## config.mk

```make
export PLATFORM = ihp-sg13g2
export DESIGN_NAME = deser_4b
export DESIGN_NICKNAME = d
export VERILOG_FILES = /design/src/rtl/deser_4b_pkg.sv /design/src/rtl/deser_4b_ctrl.sv /design/src/rtl/deser_4b.sv
export SDC_FILE = /design/constraint.sdc
export NUM_CORES = 1
export LEC_CHECK = 0
export BUFFER_PORTS_ARGS = -buffer_cell sg13g2_buf_2
export CORE_AREA = 18 18 81 84
export CTS_CLUSTER_SIZE = 4
export DETAILED_ROUTE_END_ITERATION = 12
export DIE_AREA = 0 0 99 102
export SLEW_MARGIN = 20
export SYNTH_ARGS = -nofsm -noshare
export SYNTH_HDL_FRONTEND = slang
export SYNTH_SLANG_ARGS = --single-unit
export TNS_END_PERCENT = 5
```

## constraint.sdc

```tcl
create_clock -name clk -period 0.8 [get_ports clk]
set_input_delay 0.08 -clock clk [delete_from_list [all_inputs] [get_ports clk]]
set_output_delay 0.08 -clock clk [all_outputs]
set_load 0.01 [all_outputs]
```

## src/rtl/deser_4b_pkg.sv

```systemverilog
// Shared constants and types for the 4-bit serial-to-parallel deserializer.
//   NBITS   : assembled word width
//   state_t : controller state encoding (IDLE, COLLECT, FULL)
package deser_4b_pkg;

  localparam int NBITS = 4;

  typedef enum logic [1:0] {
    IDLE    = 2'b00,
    COLLECT = 2'b01,
    FULL    = 2'b10
  } state_t;

endpackage

```

## src/rtl/deser_4b_ctrl.sv

```systemverilog
// Handshake controller for deser_4b: state machine, bit counter and the
// in_rdy/out_val handshake outputs.
// Ports:
//   clk      : sole clock, rising edge
//   reset    : asynchronous active-low reset
//   clear    : synchronous discard of partial/held word
//   in_val   : serial bit valid
//   out_rdy  : downstream accepts the held word
//   in_rdy   : block can accept a bit this cycle
//   out_val  : assembled word valid
//   in_xfer  : a serial bit is accepted at the coming edge
//
//   state   | meaning
//   --------+--------------------------------------------
//   IDLE    | no bits held
//   COLLECT | 1..3 bits held, number held in cnt
//   FULL    | complete word held, waiting for out_rdy
module deser_4b_ctrl
  import deser_4b_pkg::*;
(
  input  logic clk,
  input  logic reset,
  input  logic clear,
  input  logic in_val,
  input  logic out_rdy,
  output logic in_rdy,
  output logic out_val,
  output logic in_xfer
);

  state_t     state, state_nxt;
  logic [1:0] cnt, cnt_nxt;
  logic       out_xfer;

  // out_val only sees registered state plus clear; in_rdy intentionally
  // looks through to out_rdy so a full word can drain and refill in one edge.
  assign out_val  = (state == FULL) && !clear;
  assign in_rdy   = !clear && ((state != FULL) || out_rdy);
  assign in_xfer  = in_val && in_rdy;
  assign out_xfer = out_val && out_rdy;

  always_ff @(posedge clk or negedge reset) begin
    if (!reset) begin
      state <= IDLE;
      cnt   <= 2'd0;
    end else begin
      state <= state_nxt;
      cnt   <= cnt_nxt;
    end
  end

  always_comb begin
    state_nxt = state;
    cnt_nxt   = cnt;
    if (clear) begin
      state_nxt = IDLE;
      cnt_nxt   = 2'd0;
    end else begin
      case (state)
        IDLE: begin
          if (in_xfer) begin
            state_nxt = COLLECT;
            cnt_nxt   = 2'd1;
          end
        end
        COLLECT: begin
          if (in_xfer) begin
            if (cnt == 2'(NBITS - 1)) begin
              state_nxt = FULL;
              cnt_nxt   = 2'd0;
            end else begin
              cnt_nxt = cnt + 2'd1;
            end
          end
        end
        FULL: begin
          if (out_xfer && in_xfer) begin
            state_nxt = COLLECT;
            cnt_nxt   = 2'd1;
          end else if (out_xfer) begin
            state_nxt = IDLE;
            cnt_nxt   = 2'd0;
          end
        end
        default: begin
          state_nxt = IDLE;
          cnt_nxt   = 2'd0;
        end
      endcase
    end
  end

endmodule

```

## src/rtl/deser_4b.sv

```systemverilog
// 4-bit serial-to-parallel deserializer with valid/ready handshakes on both
// sides. Bits are accepted one per transfer and presented as a 4-bit word.
// Build option: define DESER_4B_MSB_FIRST_EN to place the first accepted bit
// in out_msg[3] (default: first bit lands in out_msg[0]). Timing is identical.
// Ports:
//   clk      : sole clock, rising edge
//   reset    : asynchronous active-low reset
//   clear    : synchronous discard of partial/held word
//   in_val   : serial bit valid
//   in_rdy   : block can accept in_bit this cycle
//   in_bit   : serial data bit
//   out_val  : assembled word valid
//   out_rdy  : downstream accepts the word
//   out_msg  : assembled word (defined only while out_val=1)
module deser_4b
  import deser_4b_pkg::*;
(
  input  logic             clk,
  input  logic             reset,
  input  logic             clear,
  input  logic             in_val,
  output logic             in_rdy,
  input  logic             in_bit,
  output logic             out_val,
  input  logic             out_rdy,
  output logic [NBITS-1:0] out_msg
);

  logic             in_xfer;
  logic [NBITS-1:0] shreg;

  deser_4b_ctrl u_ctrl (
    .clk     (clk),
    .reset   (reset),
    .clear   (clear),
    .in_val  (in_val),
    .out_rdy (out_rdy),
    .in_rdy  (in_rdy),
    .out_val (out_val),
    .in_xfer (in_xfer)
  );

  // Every accepted bit shifts in, so after four bits the oldest has reached
  // its final position; no write pointer is needed. A refill that overlaps a
  // drain simply keeps shifting and pushes the stale bits out.
  always_ff @(posedge clk or negedge reset) begin
    if (!reset) begin
      shreg <= '0;
    end else if (clear) begin
      shreg <= '0;
    end else if (in_xfer) begin
`ifdef DESER_4B_MSB_FIRST_EN
      shreg <= {shreg[NBITS-2:0], in_bit};
`else
      shreg <= {in_bit, shreg[NBITS-1:1]};
`endif
    end
  end

  assign out_msg = shreg;

endmodule

```

==> results_dict.tcl, run 1 <==
set metrics [dict create \
    clk_latency_ns 0.15 \
    end_kind "primary output" \
    path_class "register to primary output" \
    ir_worst_vdd_mv 2.60 \
    arrival_ns 0.66 \
    cellPowerDensity_nw_per_um2 843 \
    tap_cells 0 \
    drv_fanout 0 \
    area_delta_synth_final_pct 20.5 \
    wl_metal2_microns 763 \
    rr_worst_depth 5 \
    cp_slowest_stage_delay_ns 0.20 \
    dp.cells 60 \
    grt_pass1_vias 393 \
    seq_area_frac_synth_pct 49.7 \
    setup_tns_ns 0 \
    wl_per_cell_microns 23.6 \
    drt_iter0_markers 30 \
    tightest_slew_ns 0.129 \
    synthTopCellsByArea "dfrbpq_1 (50%), mux2_1 (9.2%), nor2b_1 (9.2%), a21oi_1 (4.6%), nand2b_1 (4.6%)" \
    outcome "finished, final reports clean" \
    clock_path_buffers 2 \
    finalSetupViolCount 0 \
    grt_pass1_wl_microns 2440 \
    drv_cap 0 \
    drive_above_1_share_pct 35.9 \
    antenna_found_initial 0 \
    finalHoldViolCount 0 \
    grt.total_usage_pct 2.32 \
    antennaDiodeCount 0 \
    grt_max_degree 9 \
    die_y_microns 102 \
    hp-class "primary input to register" \
    metal4WireLength_microns 4 \
    first_pass_iters 4 \
    fmaxAchievable_mhz 1350 \
    cts_made_buffers 3 \
    layout_worst_path_cycle_share_pct 92.6 \
    htree_num_levels 1 \
    yosys_warnings 1 \
    wirelength_microns 1510 \
    synth-seq-cells 8 \
    hold_start "in_val" \
    path_clk_slew_ns 0.05 \
    cp_common_cell "buf_2" \
    rsz0062_at_grt "no" \
    ioPinCount 12 \
    globalRouteOverflowTotal 0 \
    num_rows 17 \
    hpwl_microns 1140 \
    cp.required_ns 0.72 \
    path_max_fanout 3 \
    drc 0 \
    avgSynthCellArea_sq_um 16.8 \
    slew_headroom_pct 94.9 \
    synth_cell_type_count 19 \
    start_util_pct 19.7 \
    finalNetCount 72 \
    drt.antenna.violating_nets 0 \
    dieArea_sq_um 10100 \
    syn_inst 47 \
    synthFlopType "dfrbpq_1" \
    die_width_microns 99 \
    tritoncts "done" \
    portBuffers 11 \
    vias 369 \
    cts.sink_count 8 \
    p_leak_nw 193 \
    fillCellCount 290 \
    cp_slowest_cell "dfrbpq_2" \
    coreArea_sq_um 4010 \
    finalMaxSlewViolations 0 \
    synth_top_area_cell "dfrbpq_1" \
    viasPerCell 5.77 \
    synth_nets 53 \
    wl_metal3_microns 745 \
    globalplace.congestion 0.513 \
    netlist.area_leader.share_pct 49.7 \
    cts_root_buffer "buf_2" \
    synth_area_sq_um 789 \
    hold_buffers 0 \
    r2r_start "u_ctrl.state[0]$_DFFE_PN0P_" \
    synth_common_cells "dfrbpq_1 (8), nor2b_1 (8), a21oi_1 (4), mux2_1 (4), nand2b_1 (4)" \
    min_period_ns 0.741 \
    final_cell_count_no_fill 64 \
    crit_start "u_ctrl.state[0]$_DFFE_PN0P_" \
    final.setup_skew_ns 0.00791 \
    start_kind "register" \
    cp_cell_sequence "nor2_2, buf_2, a21oi_1, buf_2" \
    whs_path_depth 3 \
]
where the power goes:
part           switching [mW]  internal (mW)
sequential            0.00790          0.558
clock                  0.0808         0.0740
combinational          0.0400         0.0408
layout by cell type (no fill, tap or decap), drive strengths merged:
master  instances
nor2            4
a21o            1
inv             2
buf            19
mux2            4
nand3b          1
a21oi           5
and2            1
o21ai           2
nand2           1
nor3            1
nor2b           8
nand3           1
dfrbpq          8
nand2b          4
a22oi           2
through the flow:
step	instance area (sq um)	power, mW	hold slack [ns]	utilization [%]	setup slack, ns
6_report	951	0.802	0.165	23.7	0.0592
5_1_grt	951	0.829	0.180	23.7	0.00587
4_1_cts	933	0.801	0.156	23.3	0.0210
3_5_place_dp	896	0.645	0.313	22.4	0.0851
3_3_place_gp	896	0.644	0.309	22.4	0.122
2_1_floorplan	789	0.613	0.177	-	0.0976
path summary, 6_finish.rpt:
check	to	slack (ns)
worst max-delay path	in_rdy	0.06
worst min-delay path	u_ctrl.cnt[0]$_DFFE_PN0P_	0.17
worst max register to register	u_ctrl.cnt[0]$_DFFE_PN0P_	0.06
worst min register to register	u_ctrl.cnt[0]$_DFFE_PN0P_	0.38
max in group asynchronous	u_ctrl.cnt[1]$_DFFE_PN0P_	0.59
min in group asynchronous	u_ctrl.state[1]$_DFFE_PN0P_	0.18
flip-flops by register name, summed over array words and instances (netlist names):
register and count:
out_msg 4, u_ctrl.cnt 2, u_ctrl.state 2
metal layers:
metal   global-route usage [%]  vias up  part of all wire [%]
Metal1                       -      199                     -
Metal2                    4.84      168                    50
Metal3                    4.42        2                    49
Metal4                       0        0                  0.26
Metal5                       0        -                     0
layout make-up:
type	instances	area [sq um]	share of cell area, %
multi-input cells	35	376	39.5
repair buffers	16	142	14.9
inverters	2	10.9	1.15
clock buffers	3	27.2	2.86
flip-flops and latches	8	396	41.6
logic make-up (layout without fill, tap and decap cells):
| family | after synthesis | in the layout | synth area share, % |
|---|---|---|---|
| DFF | 8 | 8 | 49.7 |
| and+or+nand+nor | 21 | 21 | 23.9 |
| buffers and inverters | 4 | 21 | 4.14 |
| muxes | 4 | 4 | 9.20 |
| AOI/OAI and AO/OA | 10 | 10 | 13.1 |
critical path: cells and delay by family, from the launching register on:
family / cells / cell delay, ns
and+or+nand+nor: 1 / 0.07
buffers and inverters: 2 / 0.18
DFF: 1 / 0.20
AOI/OAI and AO/OA: 1 / 0.06
what timing repair did:
action,4_1_cts,5_1_grt
resized for setup,2,4
endpoints found under the setup margin,2,4
setup buffers,0,1
No activity file was read; power rests on OpenSTA's default activity.
==> run 2, diff against run 1 <==
Settings changed: ABC_AREA set to 1, GPL_TIMING_DRIVEN set to 0.
==> results_dict.tcl, run 2 <==
set metrics [dict create \
    timing.critical_path.buf_inv 2 \
    grt.total_usage_pct 2.07 \
    synth_top_area_cell "dfrbpq_1" \
    drc 0 \
    drv_fanout 0 \
    rsz0062_at_grt "yes" \
    crit_start "u_ctrl.state[1]$_DFFE_PN0P_" \
    hold_buffers 0 \
    drt_iter0_markers 53 \
    synthTopCellsByArea "dfrbpq_1 (46%), nand2_1 (18%), nand2_2 (6.4%), o21ai_1 (6.4%), nor2_2 (3.9%)" \
    path_depth 7 \
    globalRouteOverflowTotal 0 \
    synth_nets 66 \
    htree_num_levels 1 \
    clock_path_buffers 2 \
    path_delay_family "flip-flops" \
    dpl_worst_slack_ns -0.0489 \
    holdWs_ns 0.114 \
    netlist.area_leader.share_pct 46.3 \
    finalHoldViolCount 0 \
    grt_pass1_wl_microns 2300 \
    fin_util_pct 25.5 \
    drv_cap 0 \
    finalNetCount 87 \
    cp-endpoint "out_msg[2]$_DFFE_PN0P_" \
    setup_tns_ns 0 \
    dp.cells 71 \
    wirelength_microns 1470 \
    portBuffers 11 \
    synthMostInstantiatedCell "nand2_1" \
    area_delta_synth_final_pct 20.8 \
    synth_area_sq_um 847 \
    synth_common_cells "nand2_1 (21), dfrbpq_1 (8), o21ai_1 (6)" \
    p_int_mw 0.862 \
    sw_frac_of_total_pct 25.4 \
    combPwrFrac_pct 24.5 \
    start_kind "register" \
    die_width_microns 99 \
    grt_max_degree 9 \
    end_kind "register" \
    finalSetupViolCount 0 \
    synth-seq-cells 8 \
    dpl-instance-area_sq_um 947 \
    num_rows 17 \
    layout_commonest_cell "nand2_1" \
    clk_latency_ns 0.14 \
    tap_cells 0 \
    fmaxAchievable_mhz 1270 \
    antennaDiodeCount 0 \
    synthFlopType "dfrbpq_1" \
    r2r_start "u_ctrl.state[1]$_DFFE_PN0P_" \
    finalMaxSlewViolations 0 \
    cts.sink_count 8 \
    coreArea_sq_um 4010 \
    largest_reg_flops 4 \
    seq_area_frac_synth_pct 46.3 \
    rrSetupSlack_ns 0.01 \
    syn_inst 60 \
    synth_cell_type_count 15 \
    final.setup_skew_ns 0.000221 \
    power.switching_mw 0.293 \
    drt.antenna.violating_nets 0 \
    fillCellCount 287 \
    fin_ws_ns 0.0117 \
    cts_made_buffers 3 \
    die_y_microns 102 \
    outcome "finished, final reports clean" \
    min_period_ns 0.788 \
    cp_slowest_cell "dfrbpq_2" \
    viasPerCell 5.32 \
    tightest_slew_ns 0.162 \
    dieArea_sq_um 10100 \
    yosys_warnings 1 \
    hp-class "primary input to register" \
    final_cell_mix "nand2_1 (20), buf_2 (14), nand2_2 (6), o21ai_1 (6), dfrbpq_1 (6)" \
    cts_root_buffer "buf_2" \
    path_clk_slew_ns 0.04 \
    layout_worst_path_cycle_share_pct 98.5 \
    p_leak_nw 190 \
    reg2reg_to "out_msg[2]$_DFFE_PN0P_" \
    antenna_found_initial 0 \
    arrival_ns 0.80 \
    seq_power_share_pct 62.6 \
    path_max_fanout 8 \
    tritoncts "done" \
    slew_headroom_pct 93.5 \
    avgSynthCellArea_sq_um 14.1 \
    ioPinCount 12 \
    drive_above_1_share_pct 38.0 \
    vias 420 \
    finalPower_mw 1.16 \
    final_cell_count_no_fill 79 \
    wl_per_cell_microns 18.6 \
    register_area_sq_um 396 \
    path_class "register to register" \
    cp_slowest_stage_delay_ns 0.23 \
    multi_input_comb_area_sq_um 401 \
    cellPowerDensity_nw_per_um2 1130 \
    start_util_pct 21.1 \
    final_cell_area_sq_um 1020 \
    hpwl_microns 1150 \
    ir_worst_vdd_mv 3.45 \
    cp.required_ns 0.82 \
    grt_pass1_vias 405 \
    rr_worst_depth 7 \
    cp_cell_sequence "inv_4, nor2_2, nand2_2, o21ai_1, buf_8, nand2_2, o21ai_1" \
    pwr-share-clk_pct 13.0 \
    globalplace.congestion 0.436 \
    first_pass_iters 4 \
]
run 2: cell types whose count changed after synthesis, moves of 4 or more:
cell     delta
o21ai_1     +4
nand2_2     +5
mux2_1      -4
nand2_1    +20
nor2b_1     -8
run 2: area by class of cell:
type                    count  area share [%]
plain buffers               1            2.30
clock buffers               3            2.66
inverters                   5            3.90
multi-input cells          46            39.2
flip-flops and latches      8            38.7
repair buffers             16            13.3
run 2: worst min path at each step:
stage | cells past startpoint | start | to
after global placement | 3 | in_bit | out_msg[3]$_DFFE_PN0P_
after global routing | 3 | in_bit | out_msg[3]$_DFFE_PN0P_
after floorplan | 0 | reset | out_msg[0]$_DFFE_PN0P_
final | 3 | in_bit | out_msg[3]$_DFFE_PN0P_
after CTS | 3 | in_bit | out_msg[3]$_DFFE_PN0P_
after detailed placement | 3 | in_bit | out_msg[3]$_DFFE_PN0P_
run 2: timing repair:
| action | CTS | global route |
|---|---|---|
| setup buffers | 3 | 2 |
| pin swaps | 0 | 3 |
| endpoints found under the setup margin | 4 | 9 |
| gates resized for setup | 1 | 4 |
run 2: power by group through the flow:
stage	sequential, mW	combinational [mW]	clock (mW)
final	0.723	0.283	0.150
after global routing	0.729	0.317	0.167
after CTS	0.712	0.254	0.153
after detailed placement	0.714	0.245	0
after global placement	0.715	0.234	0
after floorplan	0.706	0.174	0
run 2: tightest hold or removal path, delay by kind of cell:
family	cells	cell delay [ns]
compound gates	1	0.05
buf+inv	1	0.06
simple gates	1	0.04
run 2: cells by family (layout without fill, tap and decap cells):
logic type             after synthesis  after routing  synth area share [%]
buffers and inverters                6             25                  6.85
and+or+nand+nor                     38             38                  38.3
AOI/OAI and AO/OA                    8              8                  8.57
DFF                                  8              8                  46.3
run 2: per-layer routing:
layer | wire length [microns] | track usage (%) | up-vias
Metal1 | - | - | 234
Metal2 | 844 | 5.50 | 180
Metal3 | 593 | 2.86 | 6
Metal4 | 31 | 0.188 | 0
Metal5 | 0 | 0 | -
==> run 3, diff against run 2 <==
Settings changed: SYNTH_HIERARCHICAL set to 1.
==> results_dict.tcl, run 3 <==
set metrics [dict create \
    wirelength_microns 1390 \
    synth_top_area_cell "dfrbpq_1" \
    routed.top_layer "Metal4" \
    cp.required_ns 0.84 \
    start_kind "register" \
    outcome "finished, violations left" \
    first_pass_iters 4 \
    final_cell_mix "nand2_1 (18), buf_2 (14), nand3_1 (7), inv_1 (7), dfrbpq_1 (6)" \
    hp-class "primary input to register" \
    fillCellCount 300 \
    tap_cells 0 \
    cp_slowest_stage_delay_ns 0.21 \
    timing.critical_path.buf_inv 2 \
    fin_ws_ns -0.00520 \
    cts.sink_count 8 \
    synthMostInstantiatedCell "nand2_1" \
    tightest_slew_ns 0.196 \
    clock_path_buffers 2 \
    final_cell_area_sq_um 929 \
    drv_cap 0 \
    finalSetupViolCount 1 \
    area_delta_synth_final_pct 18.5 \
    hpwl_microns 1090 \
    rr_worst_depth 7 \
    clk_latency_ns 0.15 \
    dieArea_sq_um 10100 \
    hold_buffers 0 \
    seq_area_frac_synth_pct 50.0 \
    grt.total_usage_pct 2.17 \
    metal4WireLength_microns 14 \
    netlist.area_leader.share_pct 50.0 \
    syn_inst 58 \
    cts_setup_buffers 0 \
    end_kind "register" \
    htree_num_levels 1 \
    cts_made_buffers 3 \
    whs_path_depth 3 \
    rrSetupSlack_ns -0.005 \
    grt_pass1_wl_microns 2300 \
    final.setup_skew_ns 0.000135 \
    synth_area_sq_um 784 \
    min_period_ns 0.805 \
    cp_common_cell "nand2_1" \
    arrival_ns 0.85 \
    r2r_start "u_ctrl/state[0]$_DFFE_PN0P_" \
    coreArea_sq_um 4010 \
    drc 0 \
    antenna_found_initial 0 \
    drt.antenna.violating_nets 0 \
    violations "negative setup slack" \
    wl_per_cell_microns 19.3 \
    drt_iter0_markers 37 \
    layout_worst_path_cycle_share_pct 101 \
    cellPowerDensity_nw_per_um2 1130 \
    cp_slowest_cell "dfrbpq_2" \
    reg2reg_to "out_msg[3]$_DFFE_PN0P_" \
    portBuffers 11 \
    synth_common_cells "nand2_1 (20), dfrbpq_1 (8), inv_1 (7), nand3_1 (7), nor2_1 (5)" \
    yosys_warnings 4 \
    finalHoldViolCount 0 \
    start_util_pct 19.5 \
    cp_cell_sequence "inv_4, nand3_1, inv_1, nor3_2, nor2_2, nand2_1, nand2_1" \
    drive_above_1_share_pct 34.7 \
    globalRouteOverflowTotal 0 \
    cts_root_buffer "buf_2" \
    rsz0062_at_grt "yes" \
    synthFlopType "dfrbpq_1" \
    ir_worst_vdd_mv 9.02 \
    min_to "out_msg[3]$_DFFE_PN0P_" \
    fmaxAchievable_mhz 1240 \
    holdWs_ns 0.104 \
    largest_reg_flops 4 \
    drv_fanout 0 \
    synth_cell_type_count 13 \
    die_y_microns 102 \
    path_class "register to register" \
    slew_headroom_pct 92.2 \
    wl_metal2_microns 773 \
    viasPerCell 5.25 \
    path_clk_slew_ns 0.05 \
    die_width_microns 99 \
    grt_max_degree 9 \
    num_rows 17 \
    finalNetCount 80 \
    globalplace.congestion 0.451 \
    grt_pass1_vias 394 \
    p_leak_nw 193 \
    finalMaxSlewViolations 0 \
    synth_nets 64 \
    dpl-instance-area_sq_um 891 \
    tritoncts "done" \
    synth-seq-cells 8 \
    avgSynthCellArea_sq_um 13.5 \
    hold_start "in_bit" \
    setup_tns_ns -0.00520 \
    vias 378 \
    wl_metal3_microns 601 \
    synthTopCellsByArea "dfrbpq_1 (50%), nand2_1 (19%), nand3_1 (8.1%), inv_1 (4.9%), nor2_1 (4.6%)" \
    path_delay_family "simple AND/OR/NAND/NOR gates" \
    antennaDiodeCount 0 \
    path_max_fanout 5 \
    ioPinCount 12 \
    layout_commonest_cell "nand2_1" \
]
-- run 3: cell families (layout without fill, tap and decap cells) --
kind of cell / Yosys count / after routing / share of synthesized area [%]
buffers and inverters: 10 / 24 / 8.10
and+or+nand+nor: 36 / 36 / 37.3
DFF: 8 / 8 / 50.0
AOI/OAI and AO/OA: 4 / 4 / 4.63
-- run 3: final cells by class --
| class | instances | area (sq um) | area share [%] |
|---|---|---|---|
| Clock buffer | 3 | 27.2 | 2.93 |
| Inverter | 10 | 63.5 | 6.84 |
| Multi-Input combinational cell | 40 | 343 | 36.9 |
| Sequential cell | 8 | 396 | 42.6 |
| Timing Repair Buffer | 11 | 99.8 | 10.7 |
-- run 3: repair_timing --
action,CTS,global route
pin swaps,0,2
setup endpoints to repair,4,9
endpoints found under the hold margin,0,0
resized for setup,2,2
-- run 3: how the worst max path moves through the flow --
stage	cells after the start	slack (ns)	from	endpoint
2_1_floorplan	6	0.09	u_ctrl/state[0]$_DFFE_PN0P_	out_msg[0]$_DFFE_PN0P_
3_3_place_gp	7	-0.0007	u_ctrl/state[0]$_DFFE_PN0P_	out_msg[3]$_DFFE_PN0P_
3_5_place_dp	7	-0.02	u_ctrl/state[0]$_DFFE_PN0P_	out_msg[3]$_DFFE_PN0P_
4_1_cts	7	-0.01	u_ctrl/state[0]$_DFFE_PN0P_	out_msg[3]$_DFFE_PN0P_
5_1_grt	7	-0.10	u_ctrl/state[0]$_DFFE_PN0P_	out_msg[3]$_DFFE_PN0P_
6_report	7	-0.005	u_ctrl/state[0]$_DFFE_PN0P_	out_msg[3]$_DFFE_PN0P_
-- run 3: per-layer routing --
layer | global-route usage [%] | up-vias
Metal5 | 0 | -
Metal4 | 0 | 0
Metal3 | 2.97 | 2
Metal2 | 6.02 | 163
Metal1 | - | 213
-- run 3: through the flow --
step	utilization, %	setup slack, ns	std cells	power (mW)
finish	23.2	-0.00520	72	1.05
detailed placement	22.2	-0.0179	69	0.887
CTS	23.0	-0.00958	72	1.05
floorplan	-	0.0888	58	0.826
global route	23.2	-0.104	72	1.11
global placement	22.2	-0.000720	69	0.880
-- run 3: report_power, final --
group / internal [mW] / switching [mW]
Sequential: 0.649 / 0.0418
Clock: 0.0742 / 0.0866
Combinational: 0.0760 / 0.121
-- run 3: worst register-to-register path, stage by stage (launching register included) --
cell	delay (ns)
dfrbpq_2	0.21
inv_4	0.03
nand3_1	0.05
inv_1	0.05
nor3_2	0.17
nor2_2	0.09
nand2_1	0.05
nand2_1	0.05
